**src/rtl/fwd_pkg.sv**
```systemverilog
// Shared constants for the forwarding/hazard controller: select codes,
// write-source encodings and shadow-entry field widths.
package fwd_pkg;

  localparam int SH_REG_W   = 3;
  localparam int SH_SRC_W   = 2;
  localparam int FWD_CODE_W = 3;

  localparam logic [FWD_CODE_W-1:0] FWD_RF        = 3'b000;
  localparam logic [FWD_CODE_W-1:0] FWD_MEMWB_WB  = 3'b001;
  localparam logic [FWD_CODE_W-1:0] FWD_EXMEM_ALU = 3'b010;
  localparam logic [FWD_CODE_W-1:0] FWD_EXMEM_PC  = 3'b011;
  localparam logic [FWD_CODE_W-1:0] FWD_MEMWB_PC  = 3'b100;

  localparam logic [SH_SRC_W-1:0] WSRC_ALU  = 2'b00;
  localparam logic [SH_SRC_W-1:0] WSRC_LOAD = 2'b01;
  localparam logic [SH_SRC_W-1:0] WSRC_LINK = 2'b10;
  localparam logic [SH_SRC_W-1:0] WSRC_ILL  = 2'b11;

  typedef struct packed {
    logic                  hazard;
    logic [FWD_CODE_W-1:0] sel;
  } fwd_res_t;

endpackage

```
**src/rtl/fwd_stage_reg.sv**
```systemverilog
// One shadow pipeline entry {vld, wr_en, wr_reg, wr_src}; holds while en==0,
// loads an invalid entry when bubble==1.
module fwd_stage_reg
  import fwd_pkg::*;
#(
  parameter int REG_W = SH_REG_W
) (
  input  logic                clk,
  input  logic                rst,
  input  logic                en,
  input  logic                bubble,
  input  logic                d_vld,
  input  logic                d_wr_en,
  input  logic [REG_W-1:0]    d_wr_reg,
  input  logic [SH_SRC_W-1:0] d_wr_src,
  output logic                q_vld,
  output logic                q_wr_en,
  output logic [REG_W-1:0]    q_wr_reg,
  output logic [SH_SRC_W-1:0] q_wr_src
);

  logic                vld_reg;
  logic                wr_en_reg;
  logic [REG_W-1:0]    wr_reg_reg;
  logic [SH_SRC_W-1:0] wr_src_reg;

  always_ff @(posedge clk) begin
    if (!rst) begin
      vld_reg    <= 1'b0;
      wr_en_reg  <= 1'b0;
      wr_reg_reg <= '0;
      wr_src_reg <= '0;
    end else if (en) begin
      vld_reg    <= d_vld & ~bubble;
      wr_en_reg  <= d_wr_en;
      wr_reg_reg <= d_wr_reg;
      wr_src_reg <= d_wr_src;
    end
  end

  assign q_vld    = vld_reg;
  assign q_wr_en  = wr_en_reg;
  assign q_wr_reg = wr_reg_reg;
  assign q_wr_src = wr_src_reg;

endmodule

```
**src/rtl/fwd_hazard_ctrl.sv**
```systemverilog
// Decode-stage forwarding-select and load-use stall generator with EX/MEM/WB shadow entries.
// Define FWD_BYPASS_EN for full bypassing; otherwise dependents stall until the producer reaches WB.
module fwd_hazard_ctrl
  import fwd_pkg::*;
#(
  parameter int REG_W = SH_REG_W,
  parameter int FWD_W = FWD_CODE_W
) (
  input  logic                clk,
  input  logic                rst,
  input  logic                id_valid,
  input  logic [REG_W-1:0]    id_rs,
  input  logic                id_rs_used,
  input  logic [REG_W-1:0]    id_rt,
  input  logic                id_rt_used,
  input  logic                id_wr_en,
  input  logic [REG_W-1:0]    id_wr_reg,
  input  logic [SH_SRC_W-1:0] id_wr_src,
  input  logic                flush,
  input  logic                mem_stall,
  output logic                stall,
  output logic [FWD_W-1:0]    forwardA,
  output logic [FWD_W-1:0]    forwardB,
  output logic                ex_vld,
  output logic                mem_vld,
  output logic                wb_vld,
  output logic                err
);

  // Index 0 = EX, 1 = MEM, 2 = WB.
  logic [2:0]          st_vld;
  logic [2:0]          st_wen;
  logic [REG_W-1:0]    st_reg [3];
  logic [SH_SRC_W-1:0] st_src [3];

  logic       bubble_ex;
  fwd_res_t   res_a;
  fwd_res_t   res_b;
  logic [FWD_W-1:0] fwd_a_reg;
  logic [FWD_W-1:0] fwd_b_reg;
  logic       err_reg;

  generate
    for (genvar gi = 0; gi < 3; gi++) begin : g_stage
      if (gi == 0) begin : g_ex
        fwd_stage_reg #(.REG_W(REG_W)) u_stage (
          .clk      (clk),
          .rst      (rst),
          .en       (~mem_stall),
          .bubble   (bubble_ex),
          .d_vld    (id_valid),
          .d_wr_en  (id_wr_en),
          .d_wr_reg (id_wr_reg),
          .d_wr_src (id_wr_src),
          .q_vld    (st_vld[gi]),
          .q_wr_en  (st_wen[gi]),
          .q_wr_reg (st_reg[gi]),
          .q_wr_src (st_src[gi])
        );
      end else begin : g_older
        fwd_stage_reg #(.REG_W(REG_W)) u_stage (
          .clk      (clk),
          .rst      (rst),
          .en       (~mem_stall),
          .bubble   (1'b0),
          .d_vld    (st_vld[gi-1]),
          .d_wr_en  (st_wen[gi-1]),
          .d_wr_reg (st_reg[gi-1]),
          .d_wr_src (st_src[gi-1]),
          .q_vld    (st_vld[gi]),
          .q_wr_en  (st_wen[gi]),
          .q_wr_reg (st_reg[gi]),
          .q_wr_src (st_src[gi])
        );
      end
    end
  endgenerate

  // WB only needs to exist as a shadow; the regfile writes through, so it never drives a select.
  logic unused_shadow;
  assign unused_shadow = ^{st_wen[2], st_reg[2], st_src[0], st_src[1], st_src[2]};

  // EX is checked first so the youngest producer wins.
  function automatic fwd_res_t resolve(input logic [REG_W-1:0] src, input logic used);
    fwd_res_t r;
    logic     m_ex;
    logic     m_mem;
    r     = '0;
    m_ex  = used & st_vld[0] & st_wen[0] & (st_reg[0] == src);
    m_mem = used & st_vld[1] & st_wen[1] & (st_reg[1] == src);
`ifdef FWD_BYPASS_EN
    if (m_ex) begin
      r.hazard = (st_src[0] == WSRC_LOAD);
      case (st_src[0])
        WSRC_ALU:  r.sel = FWD_EXMEM_ALU;
        WSRC_LINK: r.sel = FWD_EXMEM_PC;
        default:   r.sel = FWD_RF;
      endcase
    end else if (m_mem) begin
      case (st_src[1])
        WSRC_ALU, WSRC_LOAD: r.sel = FWD_MEMWB_WB;
        WSRC_LINK:           r.sel = FWD_MEMWB_PC;
        default:             r.sel = FWD_RF;
      endcase
    end
`else
    r.hazard = m_ex | m_mem;
    r.sel    = FWD_RF;
`endif
    return r;
  endfunction

  always_comb begin
    res_a     = resolve(id_rs, id_rs_used);
    res_b     = resolve(id_rt, id_rt_used);
    stall     = id_valid & (res_a.hazard | res_b.hazard) & ~flush;
    bubble_ex = stall | flush | ~id_valid;
  end

  always_ff @(posedge clk) begin
    if (!rst) begin
      fwd_a_reg <= '0;
      fwd_b_reg <= '0;
      err_reg   <= 1'b0;
    end else begin
      if (id_valid & id_wr_en & (id_wr_src == WSRC_ILL))
        err_reg <= 1'b1;
      if (!mem_stall) begin
        fwd_a_reg <= bubble_ex ? '0 : FWD_W'(res_a.sel);
        fwd_b_reg <= bubble_ex ? '0 : FWD_W'(res_b.sel);
      end
    end
  end

  assign forwardA = fwd_a_reg;
  assign forwardB = fwd_b_reg;
  assign ex_vld   = st_vld[0];
  assign mem_vld  = st_vld[1];
  assign wb_vld   = st_vld[2];
  assign err      = err_reg;

endmodule
```
**config.mk**
```make
export PLATFORM = ihp-sg13g2
export DESIGN_NAME = fwd_hazard_ctrl
export DESIGN_NICKNAME = d
export VERILOG_FILES = /design/src/rtl/fwd_pkg.sv /design/src/rtl/fwd_stage_reg.sv /design/src/rtl/fwd_hazard_ctrl.sv
export SDC_FILE = /design/constraint.sdc
export NUM_CORES = 1
export LEC_CHECK = 0
export BUFFER_PORTS_ARGS = -buffer_cell sg13g2_buf_2
export CAP_MARGIN = 40
export CELL_PAD_IN_SITES_DETAIL_PLACEMENT = 1
export CELL_PAD_IN_SITES_GLOBAL_PLACEMENT = 2
export CORE_UTILIZATION = 32
export CTS_CLUSTER_DIAMETER = 200
export DETAILED_ROUTE_END_ITERATION = 8
export PLACE_DENSITY = 0.82
export SLEW_MARGIN = 20
export SYNTH_ARGS = -nofsm -noshare
export SYNTH_HDL_FRONTEND = slang
export SYNTH_SLANG_ARGS = --single-unit
```
**constraint.sdc**
```tcl
create_clock -name clk -period 3.2 [get_ports clk]
set_input_delay 0.96 -clock clk [delete_from_list [all_inputs] [get_ports clk]]
set_output_delay 0.96 -clock clk [all_outputs]
set_load 0.02 [all_outputs]
```
==> results of run 1 <==
-- routing by layer --
| layer | share of wire [%] | wire [µm] |
|---|---|---|
| Metal5 | 0 | 0 |
| Metal4 | 0.29 | 8 |
| Metal3 | 40 | 1099 |
| Metal2 | 60 | 1652 |
-- Yosys cell counts --
library cell	count	area, µm²
tielo	1	7.258
nor4_2	1	21.77
a21o_1	1	12.70
nand4_1	1	10.89
nor4_1	5	54.43
nand2b_1	10	90.72
nand2_1	10	72.58
and3_1	1	12.70
dfrbpq_1	12	587.9
tiehi	1	7.258
inv_1	3	16.33
nor3_1	1	9.072
xor2_1	12	174.2
a21oi_1	11	99.79
buf_1	9	65.32
nand3_1	4	36.29
-- tightest hold or removal path, stage by stage (launching register included) --
cell and delay (ns):
dfrbpq_1 0.20, inv_1 0.03, a21oi_1 0.05
-- power groups by stage --
stage / Clock [mW] / Combinational [mW] / Sequential, mW
2_1_floorplan: 0 / 0.0194 / 0.215
3_3_place_gp: 0 / 0.0311 / 0.215
3_5_place_dp: 0 / 0.0321 / 0.215
4_1_cts: 0.0554 / 0.0322 / 0.210
5_1_grt: 0.0621 / 0.0366 / 0.210
6_report: 0.0541 / 0.0326 / 0.210
-- logic make-up after synthesis --
| kind of cell | synth area share [%] |
|---|---|
| xor gates and xnor gates | 13.62 |
| other | 1.135 |
| DFF | 45.96 |
| AOI/OAI and AO/OA | 8.794 |
| buffers and inverters | 6.383 |
| and+or+nand+nor | 24.11 |
-- final cells by class --
| type | instances | area [µm²] |
|---|---|---|
| clock buffers | 3 | 27.22 |
| repair buffers | 26 | 230.4 |
| flip-flops and latches | 12 | 587.9 |
| inverters | 3 | 16.33 |
| multi-input cells | 57 | 595.1 |
| tie cells | 18 | 130.6 |
| fillers | 300 | 2215 |
-- worst max-delay path by stage --
stage | from | to | slack, ns | cells after the start
floorplan | id_rs[1] | stall | 0.69 | 4
global placement | id_rs[1] | stall | 0.60 | 6
detailed placement | id_rt[0] | stall | 0.58 | 6
CTS | id_rs[1] | stall | 0.58 | 6
global route | id_rs[1] | stall | 0.53 | 6
finish | id_rs[1] | stall | 0.59 | 6
-- through the flow --
stage / hold WS, ns / cell area (µm²) / power [mW] / utilization [%]
after floorplan: 0.2897 / 1395 / 0.2341 / -
after global placement: 0.2803 / 1560 / 0.2460 / 41.03
after detailed placement: 0.2900 / 1560 / 0.2471 / 41.03
after CTS: 0.3141 / 1588 / 0.2979 / 41.75
after global routing: 0.3376 / 1588 / 0.3090 / 41.75
final: 0.3064 / 1588 / 0.2972 / 41.75
==> qor.yml, run 1 <==
run_status:
  status: "finished clean"
worst_setup_path:
  cp-end-kind: "output pin"
  cp.arrival_ns: 1.65
  path_common_cell: "buf_2"
  crit_family: "simple AND/OR/NAND/NOR gates"
  critical_path_required_ns: 2.24
  crit_fanout: 2
  path_class: "in -> out"
  worst_path_max_delay_cell: "nor4_1"
  regToRegEndpoint: "g_stage[0].g_ex.u_stage.q_vld$_SDFFE_PN0N_"
  path_buf_inv: 2
  rrSetupSlack_ns: 2.31
  crit_path_max_incr_delay_ns: 0.21
  rr_worst_depth: 4
  critPathLaunchType: "input pin"
  crit_chain: "buf_2, xor2_1, nor4_1, nor4_2, nor3_1, buf_2"
  r2r_start: "g_stage[0].g_ex.u_stage.q_wr_reg[2]$_SDFFE_PN0N_"
grt:
  grtUsageTotal_pct: 4.343
  use_metal4_pct: 0
  use_metal3_pct: 5.957
  overflow: 0
  grt_pass1_wl_um: 4370
  grt_pass1_vias: 712
  grt_max_degree: 9
  antenna_found_initial: 0
  busiest_layer: "Metal2"
  use_metal2_pct: 12.24
floorplanning:
  fp.dieArea_um2: 9648
  die_h_um: 98.23
  tap_cells: 0
  start_util_pct: 33.64
  coreArea_um2: 3803
  fp-row-count: 16
  die_w_um: 98.23
  io_pins: 30
hold_path:
  min_to: "err$_SDFFE_PN0P_"
  hp-start: "err$_SDFFE_PN0P_"
  min_path_type: "reg -> reg"
  hold_path_depth: 2
place:
  placed_cells: 116
  hpwlAfterDp_um: 2279
  dp_slack_ns: 0.5842
  place.gp.congestion: 0.4905
  port_buffers: 23
detailed_routing:
  drcViolationCount: 0
  drt-pass1-iter-count: 2
  dr.first_iter.drc_count: 45
  wl_per_cell_um: 23.20
  antenna_left: 0
  vias: 617
  drt-total-wl_um: 2761
  viasPerCell: 5.185
pwr:
  p_switching_uw: 56.24
  p_comb_share_pct: 11.0
  p_seq_share_pct: 70.8
  clkPwrFrac_pct: 18.2
  power_density_nw_per_um2: 187.2
  switching_share_pct: 18.92
  p_int_uw: 240.8
  ir_drop_v: 0.001561
  power_leakage_nw: 130.0
clock_network:
  cts_tree: "done"
  cts_resized: 0
  cts-root-buf: "buf_2"
  postCtsSetupRepairBufs: 0
  clk_pin_slew_worst_paths_ns: 0.08
  htree_num_levels: 1
  clkLatencyLatePin_ns: 0.18
  hold_buffers: 0
  clock_sinks: 12
  cts_buffer_depth: 2
  cts_buffers: 3
cells_and_area:
  final_cells: 119
  fin_nets: 140
  area_growth_syn_to_layout_pct: 24.11
  layout_common_cells: "buf_2 (26), xor2_1 (12), dfrbpq_1 (12), tiehi (12), a21oi_1 (11)"
  final_common_cell: "buf_2"
  drive_gt1_share_pct: 22.69
  antenna_cells: 0
timing:
  worst_pin_slew_ns: 0.1892
  fmax_mhz: 382.9
  drv_fanout: 0
  finalCritPeriodShare_pct: 81.61
  finalHoldViolCount: 0
  slew_viol_final: 0
  skew_ns: 0.006242
  slew-limit-headroom_pct: 92.45
  rsz0062_at_grt: "no"
  fin_ws_ns: 0.5885
  fin_setup_tns_ns: 0
  final-setup-viol-count: 0
  min_period_ns: 2.612
yosys:
  synth_cell_types: 16
  syn_inst: 83
  ys_warn_count: 1
  syn_area_um2: 1279
  ys_seq_elements: 12
  avgSynthCellArea_um2: 15.41
  seq_area_frac_synth_pct: 45.96
job:
  drv_cap: 0
(Power assumes the default switching activity.)
==> run 2, diff against run 1 <==
--- a/config.mk
+++ b/config.mk
@@ -9,10 +9,10 @@
 export CAP_MARGIN = 40
 export CELL_PAD_IN_SITES_DETAIL_PLACEMENT = 1
 export CELL_PAD_IN_SITES_GLOBAL_PLACEMENT = 2
-export CORE_UTILIZATION = 32
+export CORE_UTILIZATION = 27
 export CTS_CLUSTER_DIAMETER = 200
 export DETAILED_ROUTE_END_ITERATION = 8
-export PLACE_DENSITY = 0.82
+export PLACE_DENSITY = 0.74
 export SLEW_MARGIN = 20
 export SYNTH_ARGS = -nofsm -noshare
 export SYNTH_HDL_FRONTEND = slang
==> constraint.sdc (replaced) <==
create_clock -name clk -period 2.4 [get_ports clk]
set_input_delay 0.72 -clock clk [delete_from_list [all_inputs] [get_ports clk]]
set_output_delay 0.72 -clock clk [all_outputs]
set_load 0.02 [all_outputs]
==> qor.yml, run 2 (same netlist as run 1, synthesis figures left out) <==
clock_network:
  cts-root-buf: "buf_2"  # unchanged
  hold_buffers: 0  # unchanged
  clkLatencyLatePin_ns: 0.16  # was 0.18 ns
  cts_buffers: 3  # unchanged
  cts_buffer_depth: 2  # unchanged
  cts_resized: 0  # unchanged
  clk_pin_slew_worst_paths_ns: 0.06  # was 0.08 ns
  htree_num_levels: 1  # unchanged
  postCtsSetupRepairBufs: 0  # unchanged
  clock_sinks: 12  # unchanged
  cts_tree: "done"  # unchanged
floorplanning:
  coreArea_um2: 4380  # was 3803 µm²
  start_util_pct: 29.20  # was 33.64%
  die_h_um: 103.8  # was 98.23 µm
  fp.dieArea_um2: 10780  # was 9648 µm²
  io_pins: 30  # unchanged
  die_w_um: 103.8  # was 98.23 µm
  fp-row-count: 17  # was 16
  tap_cells: 0  # unchanged
cells_and_area:
  layout_common_cells: "buf_2 (26), xor2_1 (12), dfrbpq_1 (12), tiehi (12), a21oi_1 (11)"  # unchanged
  final_common_cell: "buf_2"  # unchanged
  area_growth_syn_to_layout_pct: 24.11  # unchanged
  fin_nets: 140  # unchanged
  ff_latch_area_um2: 587.9  # unchanged
  antenna_cells: 0  # unchanged
  drive_gt1_share_pct: 22.69  # unchanged
  fillers: 343  # was 300
  multiInputGateArea_um2: 595.1  # unchanged
  final_cells: 119  # unchanged
detailed_routing:
  vias: 588  # was 617
  wl_per_cell_um: 22.02  # was 23.20 µm
  viasPerCell: 4.941  # was 5.185
  dr.first_iter.drc_count: 46  # was 45
  antenna_left: 0  # unchanged
  drt-total-wl_um: 2620  # was 2761 µm
  drt-pass1-iter-count: 3  # was 2
  drcViolationCount: 0  # unchanged
worst_setup_path:
  cp-end-kind: "output pin"  # unchanged
  cp.arrival_ns: 1.41  # was 1.65 ns
  endpoint: "stall"  # unchanged
  critPathLaunchType: "input pin"  # unchanged
  regToRegEndpoint: "g_stage[0].g_ex.u_stage.q_vld$_SDFFE_PN0N_"  # unchanged
  path_class: "in -> out"  # unchanged
  rrSetupSlack_ns: 1.48  # was 2.31 ns
  crit_fanout: 2  # unchanged
  crit_start: "id_rt[0]"  # was id_rs[1]
  critical_path_required_ns: 1.68  # was 2.24 ns
  rr_worst_depth: 4  # unchanged
  r2r_start: "g_stage[0].g_ex.u_stage.q_wr_reg[2]$_SDFFE_PN0N_"  # unchanged
pwr:
  power_density_nw_per_um2: 244.7  # was 187.2 nW/µm²
  power_leakage_nw: 165.6  # was 130.0 nW
  p_seq_share_pct: 72.3  # was 70.8%
  p_int_uw: 321.5  # was 240.8 µW
  switching_share_pct: 17.20  # was 18.92%
  ir_drop_v: 0.001267  # was 0.001561 V
  p_comb_share_pct: 11.1  # was 11.0%
  p_switching_uw: 66.85  # was 56.24 µW
  clkPwrFrac_pct: 16.6  # was 18.2%
place:
  hpwlAfterDp_um: 2209  # was 2279 µm
  port_buffers: 23  # unchanged
  placed_cells: 116  # unchanged
  place.gp.congestion: 0.4994  # was 0.4905
timing:
  worst_pin_slew_ns: 0.1825  # was 0.1892 ns
  slew-limit-headroom_pct: 92.72  # was 92.45%
  finalCritPeriodShare_pct: 88.85
  rsz0062_at_grt: "no"  # unchanged
  drv_fanout: 0  # unchanged
  fmax_mhz: 468.9
  final-setup-viol-count: 0  # unchanged
  finalHoldViolCount: 0  # unchanged
  min_period_ns: 2.132
  slew_viol_final: 0  # unchanged
  skew_ns: 0.005419  # was 0.006242 ns
  fin_setup_tns_ns: 0  # unchanged
grt:
  grt_max_degree: 9  # unchanged
  overflow: 0  # unchanged
  grtUsageTotal_pct: 3.578  # was 4.343%
  antenna_found_initial: 0  # unchanged
  grt_pass1_vias: 649  # was 712
  grt_pass1_wl_um: 4118  # was 4370 µm
hold_path:
  min_path_type: "reg -> reg"  # unchanged
  hp-start: "err$_SDFFE_PN0P_"  # unchanged
job:
  drv_cap: 0  # unchanged
run_status:
  status: "finished clean"  # unchanged
run 2: cell counts in the layout (fill, tap and decap cells not counted):
Identical to the previous run, type by type.
run 2: how the worst min path moves through the flow:
stage | endpoint | slack (ns) | depth (start not counted)
3_5_place_dp | err$_SDFFE_PN0P_ | 0.29 | 2
4_1_cts | err$_SDFFE_PN0P_ | 0.31 | 2
6_report | err$_SDFFE_PN0P_ | 0.30 | 2
5_1_grt | err$_SDFFE_PN0P_ | 0.34 | 2
3_3_place_gp | err$_SDFFE_PN0P_ | 0.28 | 2
2_1_floorplan | g_stage[1].g_older.u_stage.q_wr_en$_SDFFE_PN0N_ | 0.29 | 2
run 2: stage by stage:
step                      area, µm²  hold WS (ns)  worst slack (ns)  util, %  power, mW
final                          1588        0.3002            0.2675    36.25     0.3886
after global routing           1588        0.3443            0.1913    36.25     0.4075
after global placement         1560        0.2831            0.2824    35.63     0.3281
after floorplan                1395        0.2897            0.3744        -     0.3122
after CTS                      1588        0.3121            0.2616    36.25     0.3941
after detailed placement       1560        0.2904            0.2616    35.63     0.3292
run 2: power groups by stage:
stage / Combinational [mW] / Sequential (mW) / Clock, mW
floorplan: 0.0259 / 0.286 / 0
global placement: 0.0418 / 0.286 / 0
detailed placement: 0.0426 / 0.287 / 0
CTS: 0.0428 / 0.280 / 0.0708
global route: 0.0482 / 0.280 / 0.0790
finish: 0.0430 / 0.281 / 0.0645
run 2: critical path, cell delays in order:
cell and delay, ns:
buf_2 0.07, xor2_1 0.10, nor4_1 0.20, nor4_2 0.10
nor3_1 0.10, buf_2 0.13
run 2: layout make-up:
cell class,count,area share [%]
sequential,12,37.03
tie,18,8.229
multi-input combinational,57,37.49
inverter,3,1.029
timing repair buffer,26,14.51
clock buffer,3,1.714
run 2: metal layers:
metal	GRT usage (%)	routed length, µm	up-vias
Metal4	0	7	0
Metal5	0	0	-
Metal2	9.280	1443	253
Metal1	-	-	333
Metal3	5.510	1169	2
